==> src/rtl/vga_timing_ctrl.sv <==
`timescale 1ns/1ps
// vga_timing_ctrl: pixel/line counters, sync/blank decode and frame strobes
// for 640x480@60 VGA. Horizontal and vertical phases are tracked by small
// FSMs stepped from the same tick/line-wrap edges that move the counters, so
// phase and counter range always agree.
// Every output is decoded from registered state. pix_tick, line_end and
// frame_end are one-clk strobes that need no handshake: they are valid in the
// cycle they are high, and no ready or back-pressure exists on this block.
module vga_timing_ctrl #(
    parameter int H_ACTIVE = 640,
    parameter int H_FP     = 16,
    parameter int H_SYNC   = 96,
    parameter int H_BP     = 48,
    parameter int V_ACTIVE = 480,
    parameter int V_FP     = 10,
    parameter int V_SYNC   = 2,
    parameter int V_BP     = 33,
    parameter int CLK_DIV  = 1,
    parameter bit SYNC_POL = 1'b0
) (
    input  logic       clk,
    input  logic       reset_n,
    input  logic       enable,
    output logic       pix_tick,
    output logic [9:0] pix_x,
    output logic [9:0] pix_y,
    output logic       hsync,
    output logic       vsync,
    output logic       active,
    output logic       line_end,
    output logic       frame_end,
    output logic [7:0] frame_count
);

    localparam int H_TOTAL = H_ACTIVE + H_FP + H_SYNC + H_BP;
    localparam int V_TOTAL = V_ACTIVE + V_FP + V_SYNC + V_BP;

    // Counters are 10 bits wide; larger totals cannot be represented.
    if (H_TOTAL > 1024 || V_TOTAL > 1024) begin : g_total_overflow
        $error("vga_timing_ctrl: H_TOTAL/V_TOTAL exceed 10-bit counter range");
    end
    if (CLK_DIV < 1 || CLK_DIV > 16) begin : g_clk_div_range
        $error("vga_timing_ctrl: CLK_DIV must be in 1..16");
    end

    // Last count of each phase; a phase ends on the tick at its last count.
    localparam logic [9:0] H_ACT_LAST  = 10'(H_ACTIVE - 1);
    localparam logic [9:0] H_FP_LAST   = 10'(H_ACTIVE + H_FP - 1);
    localparam logic [9:0] H_SYNC_LAST = 10'(H_ACTIVE + H_FP + H_SYNC - 1);
    localparam logic [9:0] H_LAST      = 10'(H_TOTAL - 1);
    localparam logic [9:0] V_ACT_LAST  = 10'(V_ACTIVE - 1);
    localparam logic [9:0] V_FP_LAST   = 10'(V_ACTIVE + V_FP - 1);
    localparam logic [9:0] V_SYNC_LAST = 10'(V_ACTIVE + V_FP + V_SYNC - 1);
    localparam logic [9:0] V_LAST      = 10'(V_TOTAL - 1);
    localparam logic [3:0] DIV_LAST    = 4'(CLK_DIV - 1);

    typedef enum logic [1:0] {
        HS_ACT  = 2'd0,
        HS_FP   = 2'd1,
        HS_SYNC = 2'd2,
        HS_BP   = 2'd3
    } h_state_e;

    typedef enum logic [1:0] {
        VS_ACT  = 2'd0,
        VS_FP   = 2'd1,
        VS_SYNC = 2'd2,
        VS_BP   = 2'd3
    } v_state_e;

    logic       en_q, en_d;
    logic [3:0] div_q, div_d;
    logic [9:0] pix_x_q, pix_x_d;
    logic [9:0] pix_y_q, pix_y_d;
    logic [7:0] frame_count_q, frame_count_d;
    h_state_e   h_state_q, h_state_d;
    v_state_e   v_state_q, v_state_d;

    logic tick_c;
    logic line_end_c;
    logic frame_end_c;

    // Strobes decoded from registered state only.
    assign tick_c      = en_q && (div_q == DIV_LAST);
    assign line_end_c  = tick_c && (pix_x_q == H_LAST);
    assign frame_end_c = line_end_c && (pix_y_q == V_LAST);

    // Divider, pixel/line counters and completed-frame counter.
    always_comb begin
        en_d          = enable;
        div_d         = div_q;
        pix_x_d       = pix_x_q;
        pix_y_d       = pix_y_q;
        frame_count_d = frame_count_q;
        if (en_q) begin
            div_d = (div_q == DIV_LAST) ? 4'd0 : div_q + 4'd1;
        end
        if (tick_c) begin
            pix_x_d = (pix_x_q == H_LAST) ? 10'd0 : pix_x_q + 10'd1;
        end
        if (line_end_c) begin
            pix_y_d = (pix_y_q == V_LAST) ? 10'd0 : pix_y_q + 10'd1;
        end
        if (frame_end_c) begin
            frame_count_d = frame_count_q + 8'd1;
        end
    end

    // Horizontal phase FSM, stepped on pixel ticks.
    always_comb begin
        h_state_d = h_state_q;
        if (tick_c) begin
            case (h_state_q)
                HS_ACT:  if (pix_x_q == H_ACT_LAST)  h_state_d = HS_FP;
                HS_FP:   if (pix_x_q == H_FP_LAST)   h_state_d = HS_SYNC;
                HS_SYNC: if (pix_x_q == H_SYNC_LAST) h_state_d = HS_BP;
                HS_BP:   if (pix_x_q == H_LAST)      h_state_d = HS_ACT;
                default: h_state_d = HS_ACT;
            endcase
        end
    end

    // Vertical phase FSM, stepped only when a line wraps.
    always_comb begin
        v_state_d = v_state_q;
        if (line_end_c) begin
            case (v_state_q)
                VS_ACT:  if (pix_y_q == V_ACT_LAST)  v_state_d = VS_FP;
                VS_FP:   if (pix_y_q == V_FP_LAST)   v_state_d = VS_SYNC;
                VS_SYNC: if (pix_y_q == V_SYNC_LAST) v_state_d = VS_BP;
                VS_BP:   if (pix_y_q == V_LAST)      v_state_d = VS_ACT;
                default: v_state_d = VS_ACT;
            endcase
        end
    end

    // State registers with synchronous active-low reset.
    always_ff @(posedge clk) begin
        if (!reset_n) begin
            en_q          <= 1'b0;
            div_q         <= 4'd0;
            pix_x_q       <= 10'd0;
            pix_y_q       <= 10'd0;
            frame_count_q <= 8'd0;
            h_state_q     <= HS_ACT;
            v_state_q     <= VS_ACT;
        end else begin
            en_q          <= en_d;
            div_q         <= div_d;
            pix_x_q       <= pix_x_d;
            pix_y_q       <= pix_y_d;
            frame_count_q <= frame_count_d;
            h_state_q     <= h_state_d;
            v_state_q     <= v_state_d;
        end
    end

    assign pix_tick    = tick_c;
    assign pix_x       = pix_x_q;
    assign pix_y       = pix_y_q;
    assign hsync       = (h_state_q == HS_SYNC) ? SYNC_POL : ~SYNC_POL;
    assign vsync       = (v_state_q == VS_SYNC) ? SYNC_POL : ~SYNC_POL;
    assign active      = en_q && (h_state_q == HS_ACT) && (v_state_q == VS_ACT);
    assign line_end    = line_end_c;
    assign frame_end   = frame_end_c;
    assign frame_count = frame_count_q;

endmodule

==> config.mk <==
export PLATFORM = asap7
export DESIGN_NAME = vga_timing_ctrl
export DESIGN_NICKNAME = d
export VERILOG_FILES = /design/src/rtl/vga_timing_ctrl.sv
export SDC_FILE = /design/constraint.sdc
export NUM_CORES = 1
export LEC_CHECK = 0
export ABC_AREA = 0
export ABC_CLOCK_PERIOD_IN_PS = 310
export BUFFER_PORTS_ARGS = -buffer_cell BUFx3_ASAP7_75t_R
export CORE_MARGIN = 1.5
export CORE_UTILIZATION = 25
export CORNER = TC
export DETAILED_ROUTE_END_ITERATION = 12
export PLACE_DENSITY = 0.44
export SYNTH_ARGS = -nofsm -noshare
export SYNTH_HDL_FRONTEND = slang
export SYNTH_SLANG_ARGS = --single-unit
==> constraint.sdc <==
# times in ps, capacitances in fF
create_clock -name clk -period 310 [get_ports clk]
set_input_delay 62 -clock clk [delete_from_list [all_inputs] [get_ports clk]]
set_output_delay 62 -clock clk [all_outputs]
set_load 1 [all_outputs]
# Word-level counts from Yosys, hierarchy flattened
# Cells that the tools add are included.
# W data, S select, Z words.
dict set report totals {
  latchBits 0
  ff_bits 37
  out_inout_bits 34
  mem_count 0
  mem_bits_ro 0
  ramBits 0
}
dict set report classes {
  n_shift 0
  n_mul 0
  n_mux 15
  reduce_logical 10
  eq_ne 22
  magnitude_cmp 0
  add_sub_neg 4
  bitwise_logic 0
  div_mod_pow 0
}
# cell count
set ops {}
lappend ops {{$eq A10 B10 Y1 const B} 5}
lappend ops {{$eq A10 B9 Y1 const B} 3}
lappend ops {{$add A10 B1 Y10 const B} 2}
lappend ops {{$mux W10} 2}
lappend ops {{$mux W2} 8}
lappend ops {{$ne A2 B2 Y1 const B} 8}
lappend ops {{$pmux W2 S4} 2}
lappend ops {{$reduce_and A5 Y1} 2}
lappend ops {{$add A8 B1 Y8 const B} 1}
lappend ops {{$eq A2 B2 Y1 const B} 4}
lappend ops {{$logic_and A1 B1 Y1} 5}
lappend ops {{$add A4 B1 Y4 const B} 1}
lappend ops {{$eq A2 B1 Y1 const B} 2}
lappend ops {{$logic_not A2 Y1} 2}
lappend ops {{$logic_not A4 Y1} 1}
lappend ops {{$mux W4} 1}
lappend ops {{$mux W1} 2}

# Logic depth before layout (Yosys ltp)
# Gate-level depths: netlist of run 1.
dict set report depth {
  ltp_word 4
  mapped_depth 9
}

# Worst setup path after synthesis of run 1
# No wires, ideal clock.
dict set report synth_path {
  kind {register -> register}
  from {register pix_x_q[2], in the netlist pix_x[2]}
  to {register frame_count_q[7], in the netlist frame_count[7]}
  period_less_slack_ps 344.4
  t_required_ps 289.8
  slack_ps -34.4
  stages_incl_launch_ff 9
  arrival_time_ps 324.3
  setup_time_ps 20.2
  cell_sequence {DFFHQNx1 -> OR5x1 -> OR4x2 -> OR2x6 -> BUFx12f -> INVx11 -> AND5x2 -> AO21x1 -> AND3x2}
}
dict set report synth_via {
  elab_chain_len 3
}
# element line_no
set synth_rtl {}
lappend synth_rtl {{from (decl)} 73} ;# logic [9:0] pix_x_q, pix_x_d;
lappend synth_rtl {{from (signal assigned)} 150} ;# pix_x_q <= pix_x_d;
lappend synth_rtl {{$eq A10 B10 Y1} 85} ;# assign line_end_c = tick_c && (pix_x_q == H_LAST);
lappend synth_rtl {{$logic_and A1 B1 Y1} 85}
lappend synth_rtl {{named net line_end} 30} ;# output logic line_end,
lappend synth_rtl {{$logic_and A1 B1 Y1} 86} ;# assign frame_end_c = line_end_c && (pix_y_q == V_LAST);
lappend synth_rtl {{to (signal assigned)} 152} ;# frame_count_q <= frame_count_d;
lappend synth_rtl {{to (decl)} 75} ;# logic [7:0] frame_count_q, frame_count_d;
# The timed path passes the listed nets, and every way through them passes these cells.
# A chain may end at the register's enable or synchronous reset.

# Final worst setup path of run 1
dict set report layout_path {
  from {register pix_x_q[4], in the netlist pix_x[4]}
  to {output frame_end}
}
dict set report layout_via {
  elab_chain_len 3
}
# element line_no
set layout_rtl {}
lappend layout_rtl {{$eq A10 B10 Y1} 85}
lappend layout_rtl {{$logic_and A1 B1 Y1} 85}
lappend layout_rtl {{$logic_and A1 B1 Y1} 86}
lappend layout_rtl {{to (decl)} 31} ;# output logic frame_end,
# No other way between the ends.

==> key figures, run 1 <==
CTS
  • Clk Tree Root Cell: BUFx4_ASAP7_75t_R
  • CTS HTree Levels: 2
  • CTS tree: done
  • Clock tree sinks: 37
  • Number of CTS-inserted buffers: 5
  • Max Root-Sink Buffers: 2
  • Clk pin slew, worst setup/hold paths: around 20 ps
  • Later-pin clock latency in the skew report: approximately 55 ps

Power
  • Leak Pwr: between 0.04 and 0.05 µW
  • Net switching power: roughly 52 µW
  • Worst supply voltage drop on vdd: about 0.0026 V
  • Power density relative to cell area: between 6000 and 7000 nW/µm²
  • Cell-internal power: about 190 µW
  • Clock share of power: around a third
  • Share of total power consumed by net switching: between 20% and 30%
  • Power share of the combinational group: under 10%
  • Post-layout total power: 239 µW
  • Portion of total power attributed to sequential cells: between 50% and 60%

Yosys
  • Seq/Total Area, Yosys: 37.5%
  • Number of distinct library cells after synthesis: 35
  • Post-synthesis register bit count: 37
  • Mean instance size in the synthesized netlist: between 0.1 and 0.15 µm²
  • Cell count after synthesis: around 220
  • Count of yosys warnings during synthesis: 1
  • Synthesized area: 28.8 µm²
  • Net count after synthesis: around 230

Route
  • Violation count after the first detailed-route iteration: between 40 and 50
  • Router iterations before antenna repair: 2
  • Number of remaining DRC errors: 0
  • WL per Instance: approximately 1.6 µm
  • ANT nets after route: 0
  • Post-detailed-route via-to-cell ratio: about 5.7
  • Sum of routed wire length over all layers: around 600 µm
  • Number of vias after detailed routing: approximately 2100

STA
  • Total Negative Setup Slacks: -308 ps
  • Worst-case clock skew: approximately 3.2 ps
  • Crit share post-route: 114%
  • Transition at the pin with the smallest max-transition slack: between 80 and 90 ps
  • Total of endpoints with negative setup slack in the final report: 18
  • Worst slew margin relative to its limit: between 70% and 80%
  • Setup repair after global routing missed its margin: yes
  • Final hold violations: 0
  • Shortest clock period the worst path allows after layout: 353 ps
  • Final worst-path setup slack: -42.7 ps
  • Highest attainable clock frequency: ~2.8 GHz
  • Number of max-slew violations in the final report: 0

Global routing
  • Maximum number of pins on one net before global-route repair: 33
  • Wire length of the first global-routing pass: roughly 1000 µm
  • Number of global-route vias before repair: 1990
  • GRT Residual Overflow: 0
  • Total GRT Usage: roughly 4.0%

Hold path
  • Endpoint, Worst Hold: en_q
  • Startpoint of the tightest hold check path: enable
  • Worst Hold Class: primary input to register
  • Hold Path Cell Cnt: 2

Die
  • Starting density of the core: 25.6%
  • Std cell rows: 39
  • Floorplan die width: roughly 14 µm
  • Total Die Area: ~190 µm²
  • Total I/O pin count: 37
  • Die Span Y: roughly 14 µm
  • Placeable core region: ~110 µm²

Place
  • Placed inst area: approximately 36 µm²
  • Dpl hpwl: 450 µm
  • Post-place setup slack: -2.12 ps
  • Placer Congestion: roughly 0.51
  • Number of buffers added on ports: 36

Status
  • Failing checks: setup timing
  • Outcome: complete, but fails checks

Layout
  • Relative area change from synthesis to final layout: 30.1%
  • Top library cells by usage in the layout, fill and taps aside: 60 x BUFx3_ASAP7_75t_R, 37 x DFFHQNx1_ASAP7_75t_R, 33 x INVx1_ASAP7_75t_R, 18 x AND2x2_ASAP7_75t_R, 17 x AND3x1_ASAP7_75t_R
  • Number of diodes: 0
  • Total of fill cells in the finished design: between 500 and 600
  • Final #Nets: around 290
  • Share of post-route cells with drive strength above 1: around 44%
  • Area of all placed cells without fillers: 37.4 µm²
  • Most common cell after layout, fill and taps aside: BUFx3_ASAP7_75t_R

Setup path
  • Critical path startpoint category: register
  • Startpoint of the worst register-to-register path: pix_x[4]
  • Number of cells traversed by the worst register-to-register path: 9
  • Endpoint of the most critical register-to-register path: frame_count[4]
  • CP Capture Type: output port
  • Largest fanout on the critical path: 4
  • Required time reported for the critical path endpoint: 248 ps
  • Arrival time of the worst setup path: around 290 ps
  • Internal reg-to-reg setup slack: -24 ps
  • Kind of critical path: register to output port

Run
  • Max-cap check violation count: 0
logic make-up (layout without fill, tap and decap cells):
logic type	count (synthesis)	in the layout	share of synthesized area, %
and+or+nand+nor	102	102	35.1
buffers and inverters	42	110	8.21
DFF	37	37	37.5
AOI/OAI and AO/OA	25	25	9.57
xor gates and xnor gates	17	17	9.63
worst max-delay path, cell delays in order, from the launching register on:
cell and delay, ps:
DFFHQNx1_ASAP7_75t_R 55, OR5x1_ASAP7_75t_R 53, OR4x2_ASAP7_75t_R 47, OR2x6_ASAP7_75t_R 34, INVx11_ASAP7_75t_R 8, AND2x4_ASAP7_75t_R 21, BUFx6f_ASAP7_75t_R 17
power by group through the flow:
stage | clock network (µW) | logic, µW | registers [µW]
after global placement | 0 | 13.1 | 149
after floorplan | 0 | 7.80 | 149
final | 83.0 | 12.9 | 143
after detailed placement | 0 | 13.0 | 149
after CTS | 86.1 | 13.1 | 143
after global routing | 90.8 | 13.8 | 143
metal layers:
| layer | global-route usage [%] | wire (µm) |
|---|---|---|
| M2 | 9.22 | 272 |
| M3 | 7.38 | 270 |
| M4 | 2.04 | 39 |
| M5 | 1.12 | 16 |
| M6 | 0 | 0 |
| M7 | 0 | 0 |
state kept, by name (all words and copies together) (netlist names):
name         count
h_state_q        2
en_q             1
v_state_q        2
pix_x           10
div_q            4
frame_count      8
pix_y           10
area by class of cell:
cell class	instances	area, µm²	area share (%)
repair buffers	67	6.24	16.7
flip-flops and latches	37	10.8	28.8
multi-input cells	144	15.7	41.9
inverters	36	1.75	4.67
clock buffers	7	0.700	1.87
well taps	78	2.27	6.07
Yosys cell counts:
cell | count | area share, %
OA21x2_ASAP7_75t_R | 3 | 1.1
AND3x1_ASAP7_75t_R | 17 | 5.2
INVx1_ASAP7_75t_R | 34 | 5.2
XNOR2x2_ASAP7_75t_R | 11 | 6.1
OR4x2_ASAP7_75t_R | 2 | 0.81
AND2x2_ASAP7_75t_R | 19 | 5.8
XNOR2x1_ASAP7_75t_R | 3 | 1.8
OR2x6_ASAP7_75t_R | 1 | 0.61
XOR2x2_ASAP7_75t_R | 3 | 1.7
AND4x1_ASAP7_75t_R | 8 | 2.8
BUFx2_ASAP7_75t_R | 5 | 1.3
OR3x1_ASAP7_75t_R | 11 | 3.3
AND2x4_ASAP7_75t_R | 1 | 0.51
AND5x1_ASAP7_75t_R | 3 | 1.2
AND5x2_ASAP7_75t_R | 1 | 1.0
OA211x2_ASAP7_75t_R | 1 | 0.41
DFFHQNx1_ASAP7_75t_R | 37 | 37
AO31x2_ASAP7_75t_R | 1 | 0.81
INVx2_ASAP7_75t_R | 1 | 0.20
NAND3x1_ASAP7_75t_R | 1 | 0.56
NAND2x1_ASAP7_75t_R | 11 | 3.3
AND3x2_ASAP7_75t_R | 1 | 0.35
AOI21x1_ASAP7_75t_R | 4 | 1.6
OR4x1_ASAP7_75t_R | 7 | 2.5
BUFx12f_ASAP7_75t_R | 1 | 0.91
NOR2x1_ASAP7_75t_R | 4 | 1.2
NOR3x1_ASAP7_75t_R | 2 | 1.1
AO221x1_ASAP7_75t_R | 1 | 0.51
AND4x2_ASAP7_75t_R | 2 | 0.81
OR2x2_ASAP7_75t_R | 5 | 1.5
OR2x4_ASAP7_75t_R | 1 | 0.41
OAI21x1_ASAP7_75t_R | 6 | 2.4
OR5x1_ASAP7_75t_R | 5 | 2.0
AO21x1_ASAP7_75t_R | 9 | 2.7
INVx11_ASAP7_75t_R | 1 | 0.66
how the worst max path moves through the flow:
| stage | slack, ps | cells past startpoint | startpoint | to |
|---|---|---|---|---|
| 2_1_floorplan | -22 | 8 | pix_x[2] | frame_count[7] |
| 3_3_place_gp | 0.9 | 7 | pix_x[4] | pix_x[9] |
| 3_5_place_dp | -2 | 7 | pix_x[4] | pix_x[9] |
| 4_1_cts | -43 | 6 | pix_x[0] | frame_end |
| 5_1_grt | -52 | 6 | pix_x[3] | frame_end |
| 6_report | -43 | 6 | pix_x[4] | frame_end |
stage by stage:
step / hold slack [ps] / cells / utilization, %
after global routing: 21.5 / 369 / 33.3
final: 23.9 / 369 / 33.3
after floorplan: 67.9 / 223 / -
after CTS: 22.5 / 366 / 32.8
after detailed placement: 70.7 / 353 / 31.6
after global placement: 70.7 / 353 / 31.6
timing repair:
action	in CTS	in global routing
gates resized for setup	4	7
setup buffers	6	3
endpoints found under the hold margin	0	0
hold buffers	0	0
setup endpoints to repair	2	20
pin swaps	5	7
(Power assumes the default switching activity.)
==> run 2: changes to the inputs <==
--- a/config.mk
+++ b/config.mk
@@ -13,6 +13,7 @@
 export CORNER = TC
 export DETAILED_ROUTE_END_ITERATION = 12
 export PLACE_DENSITY = 0.44
+export RECOVER_POWER = 50
 export SYNTH_ARGS = -nofsm -noshare
 export SYNTH_HDL_FRONTEND = slang
 export SYNTH_SLANG_ARGS = --single-unit
==> run 2 against run 1 <==
The flow still finishes with violations (setup timing). Total power down 0.19%. Register-to-register slack barely moved. Final cell count did not move. Largest cell class unchanged. Sequential share of layout area increased by 0.18 points. Hold slack is the same. Sequential power about the same. Design area down 0.62%. Global-route usage stayed put.
==> key figures, run 2 (synthesized netlist as in run 1, its figures left out) <==
Status
  • Outcome: complete, but fails checks (unchanged)
  • Failing checks: setup timing (unchanged)

CTS
  • Clock tree sinks: 37 (unchanged)
  • CTS tree: done (unchanged)
  • CTS HTree Levels: 2 (unchanged)
  • Max Root-Sink Buffers: 2 (unchanged)
  • Clk pin slew, worst setup/hold paths: 20 ps (about the same)
  • Clk Tree Root Cell: BUFx4_ASAP7_75t_R (unchanged)
  • Hold Buf Count CTS: 0 (unchanged)
  • Number of CTS-inserted buffers: 5 (unchanged)
  • Later-pin clock latency in the skew report: 55 ps (about the same)

Power
  • Worst supply voltage drop on vdd: 0.00256 V (was 0.00257 V)
  • Leak Pwr: 0.0422 µW (was 0.0432 µW)
  • Power density relative to cell area: 6400 nW/µm² (was 6370 nW/µm²)

Layout
  • Final #Nets: 294 (unchanged)
  • Share of post-route cells with drive strength above 1: 43.6% (was 44.3%)
  • Area of all placed cells without fillers: 37.2 µm² (was 37.4 µm²)
  • Relative area change from synthesis to final layout: 29.3% (was 30.1%)
  • Total of fill cells in the finished design: 586 (was 579)
  • Most common cell after layout, fill and taps aside: BUFx3_ASAP7_75t_R (unchanged)
  • Sequential cell area: 10.8 µm² (unchanged)
  • Number of diodes: 0 (unchanged)
  • Top library cells by usage in the layout, fill and taps aside: 46 x BUFx3_ASAP7_75t_R, 37 x DFFHQNx1_ASAP7_75t_R, 35 x INVx1_ASAP7_75t_R, 18 x AND2x2_ASAP7_75t_R, 17 x AND3x1_ASAP7_75t_R (was 60 x BUFx3_ASAP7_75t_R, 37 x DFFHQNx1_ASAP7_75t_R, 33 x INVx1_ASAP7_75t_R, 18 x AND2x2_ASAP7_75t_R, 17 x AND3x1_ASAP7_75t_R)
  • Multi-input logic area: 15.7 µm² (unchanged)

Place
  • Post-place setup slack: -2.12 ps (unchanged)
  • Placed inst area: 35.6 µm² (unchanged)
  • Dpl hpwl: 450 µm (unchanged)
  • Placer Congestion: 0.506 (unchanged)
  • Number of buffers added on ports: 36 (unchanged)

Die
  • Floorplan die width: 13.7 µm (unchanged)
  • Die Span Y: 13.7 µm (unchanged)
  • Total I/O pin count: 37 (unchanged)
  • Placeable core region: 113 µm² (unchanged)
  • Starting density of the core: 25.6% (unchanged)
  • Total Die Area: 188 µm² (unchanged)
  • Std cell rows: 39 (unchanged)

STA
  • Worst-case clock skew: 3.20 ps (about the same)
  • Setup repair after global routing missed its margin: yes (unchanged)
  • Final hold violations: 0 (unchanged)
  • Crit share post-route: 114% (about the same)
  • Final worst-path setup slack: -42.7 ps (about the same)
  • Highest attainable clock frequency: 2.83 GHz (unchanged)
  • Total of endpoints with negative setup slack in the final report: 18 (unchanged)
  • Transition at the pin with the smallest max-transition slack: 117 ps (was 81.2 ps)
  • Number of max-slew violations in the final report: 0 (unchanged)
  • Worst slew margin relative to its limit: 63.6% (was 74.6%)
  • Shortest clock period the worst path allows after layout: 353 ps (about the same)

Route
  • Max Used Layer: M5 (unchanged)
  • Sum of routed wire length over all layers: 599 µm (was 598 µm)
  • Number of remaining DRC errors: 0 (unchanged)
  • Wire length on M2: 272 µm (unchanged)
  • Number of vias after detailed routing: 2083 (was 2085)
  • Routed length on M4: 40 µm (was 39 µm)
  • Total M3 wirelength after detailed routing: 270 µm (unchanged)
  • WL per Instance: 1.62 µm (about the same)
  • ANT nets after route: 0 (unchanged)
  • Router iterations before antenna repair: 2 (unchanged)
  • Post-detailed-route via-to-cell ratio: 5.64 (was 5.65)
  • Violation count after the first detailed-route iteration: 47 (unchanged)

Setup path
  • Dominant delay contributor by cell family on the critical path: simple AND/OR/NAND/NOR gates (unchanged)
  • Setup crit start: pix_x[4] (unchanged)
  • Number of buffer and inverter instances along the worst setup path: 2 (unchanged)
  • Biggest cell delay along the critical path: 55 ps (about the same)
  • Endpoint of the most critical register-to-register path: frame_count[4] (unchanged)
  • Startpoint of the worst register-to-register path: pix_x[4] (unchanged)
  • CP Capture Type: output port (unchanged)
  • Internal reg-to-reg setup slack: -25 ps (was -24 ps)
  • Cell-by-cell trace of the critical path: OR5x1 > OR4x2 > OR2x6 > INVx11 > AND2x4 > BUFx6f (unchanged)
  • Total stage count of the critical path: 6 (unchanged)
  • Arrival time of the worst setup path: 291 ps (about the same)
  • Number of cells traversed by the worst register-to-register path: 9 (unchanged)
  • Largest fanout on the critical path: 4 (unchanged)
  • Critical path destination: frame_end (unchanged)
  • Cell at the slowest stage of the critical path: DFFHQNx1_ASAP7_75t_R (unchanged)
  • Critical path startpoint category: register (unchanged)
  • Required time reported for the critical path endpoint: 248 ps (about the same)
  • Kind of critical path: register to output port (unchanged)

Global routing
  • GRT Residual Overflow: 0 (unchanged)
  • Total GRT Usage: 4.03% (unchanged)
  • Number of global-route vias before repair: 1990 (unchanged)
  • Wire length of the first global-routing pass: 995 µm (unchanged)
  • Maximum number of pins on one net before global-route repair: 33 (unchanged)

Hold path
  • Worst Hold Class: primary input to register (unchanged)

Run
  • Max-cap check violation count: 0 (unchanged)
## run 2: area by class of cell
cell class	count	area share, %
multi-input combinational	144	42.2
sequential	37	29.0
timing repair buffer	67	16.2
tap	78	6.11
inverter	36	4.62
clock buffer	7	1.88
## run 2: per-stage QoR
step | utilization [%] | hold WS (ps) | setup TNS [ps] | instances | power, µW
floorplan | - | 67.9 | -147 | 223 | 157
global placement | 31.6 | 70.7 | 0 | 353 | 162
detailed placement | 31.6 | 70.7 | -2.12 | 353 | 162
CTS | 32.8 | 22.5 | -235 | 366 | 242
global route | 33.0 | 21.5 | -448 | 369 | 247
finish | 33.0 | 23.9 | -311 | 369 | 238
## run 2: how the worst min path moves through the flow
| stage | startpoint | to | slack (ps) | cells after the start |
|---|---|---|---|---|
| after detailed placement | div_q[2] | div_q[2] | 71 | 2 |
| after floorplan | div_q[2] | div_q[2] | 68 | 2 |
| final | enable | en_q | 24 | 2 |
| after CTS | enable | en_q | 23 | 2 |
| after global placement | div_q[1] | div_q[1] | 71 | 2 |
| after global routing | enable | en_q | 22 | 2 |
## run 2: power breakdown
group	internal (µW)	total [µW]	switching (µW)
registers	142	143	0.691
clock network	38.3	83.0	44.7
logic	5.73	12.4	6.68
## run 2: layer usage
| metal | track usage, % | vias up |
|---|---|---|
| M5 | 1.12 | 0 |
| M1 | - | 882 |
| M6 | 0 | 0 |
| M2 | 9.22 | 1101 |
| M3 | 7.38 | 77 |
| M4 | 2.04 | 23 |
| M7 | 0 | - |
## run 2: repair_timing
item,CTS,global route
setup endpoints to repair,2,20
pin swaps,5,7
resized for setup,4,7
setup buffers,6,3
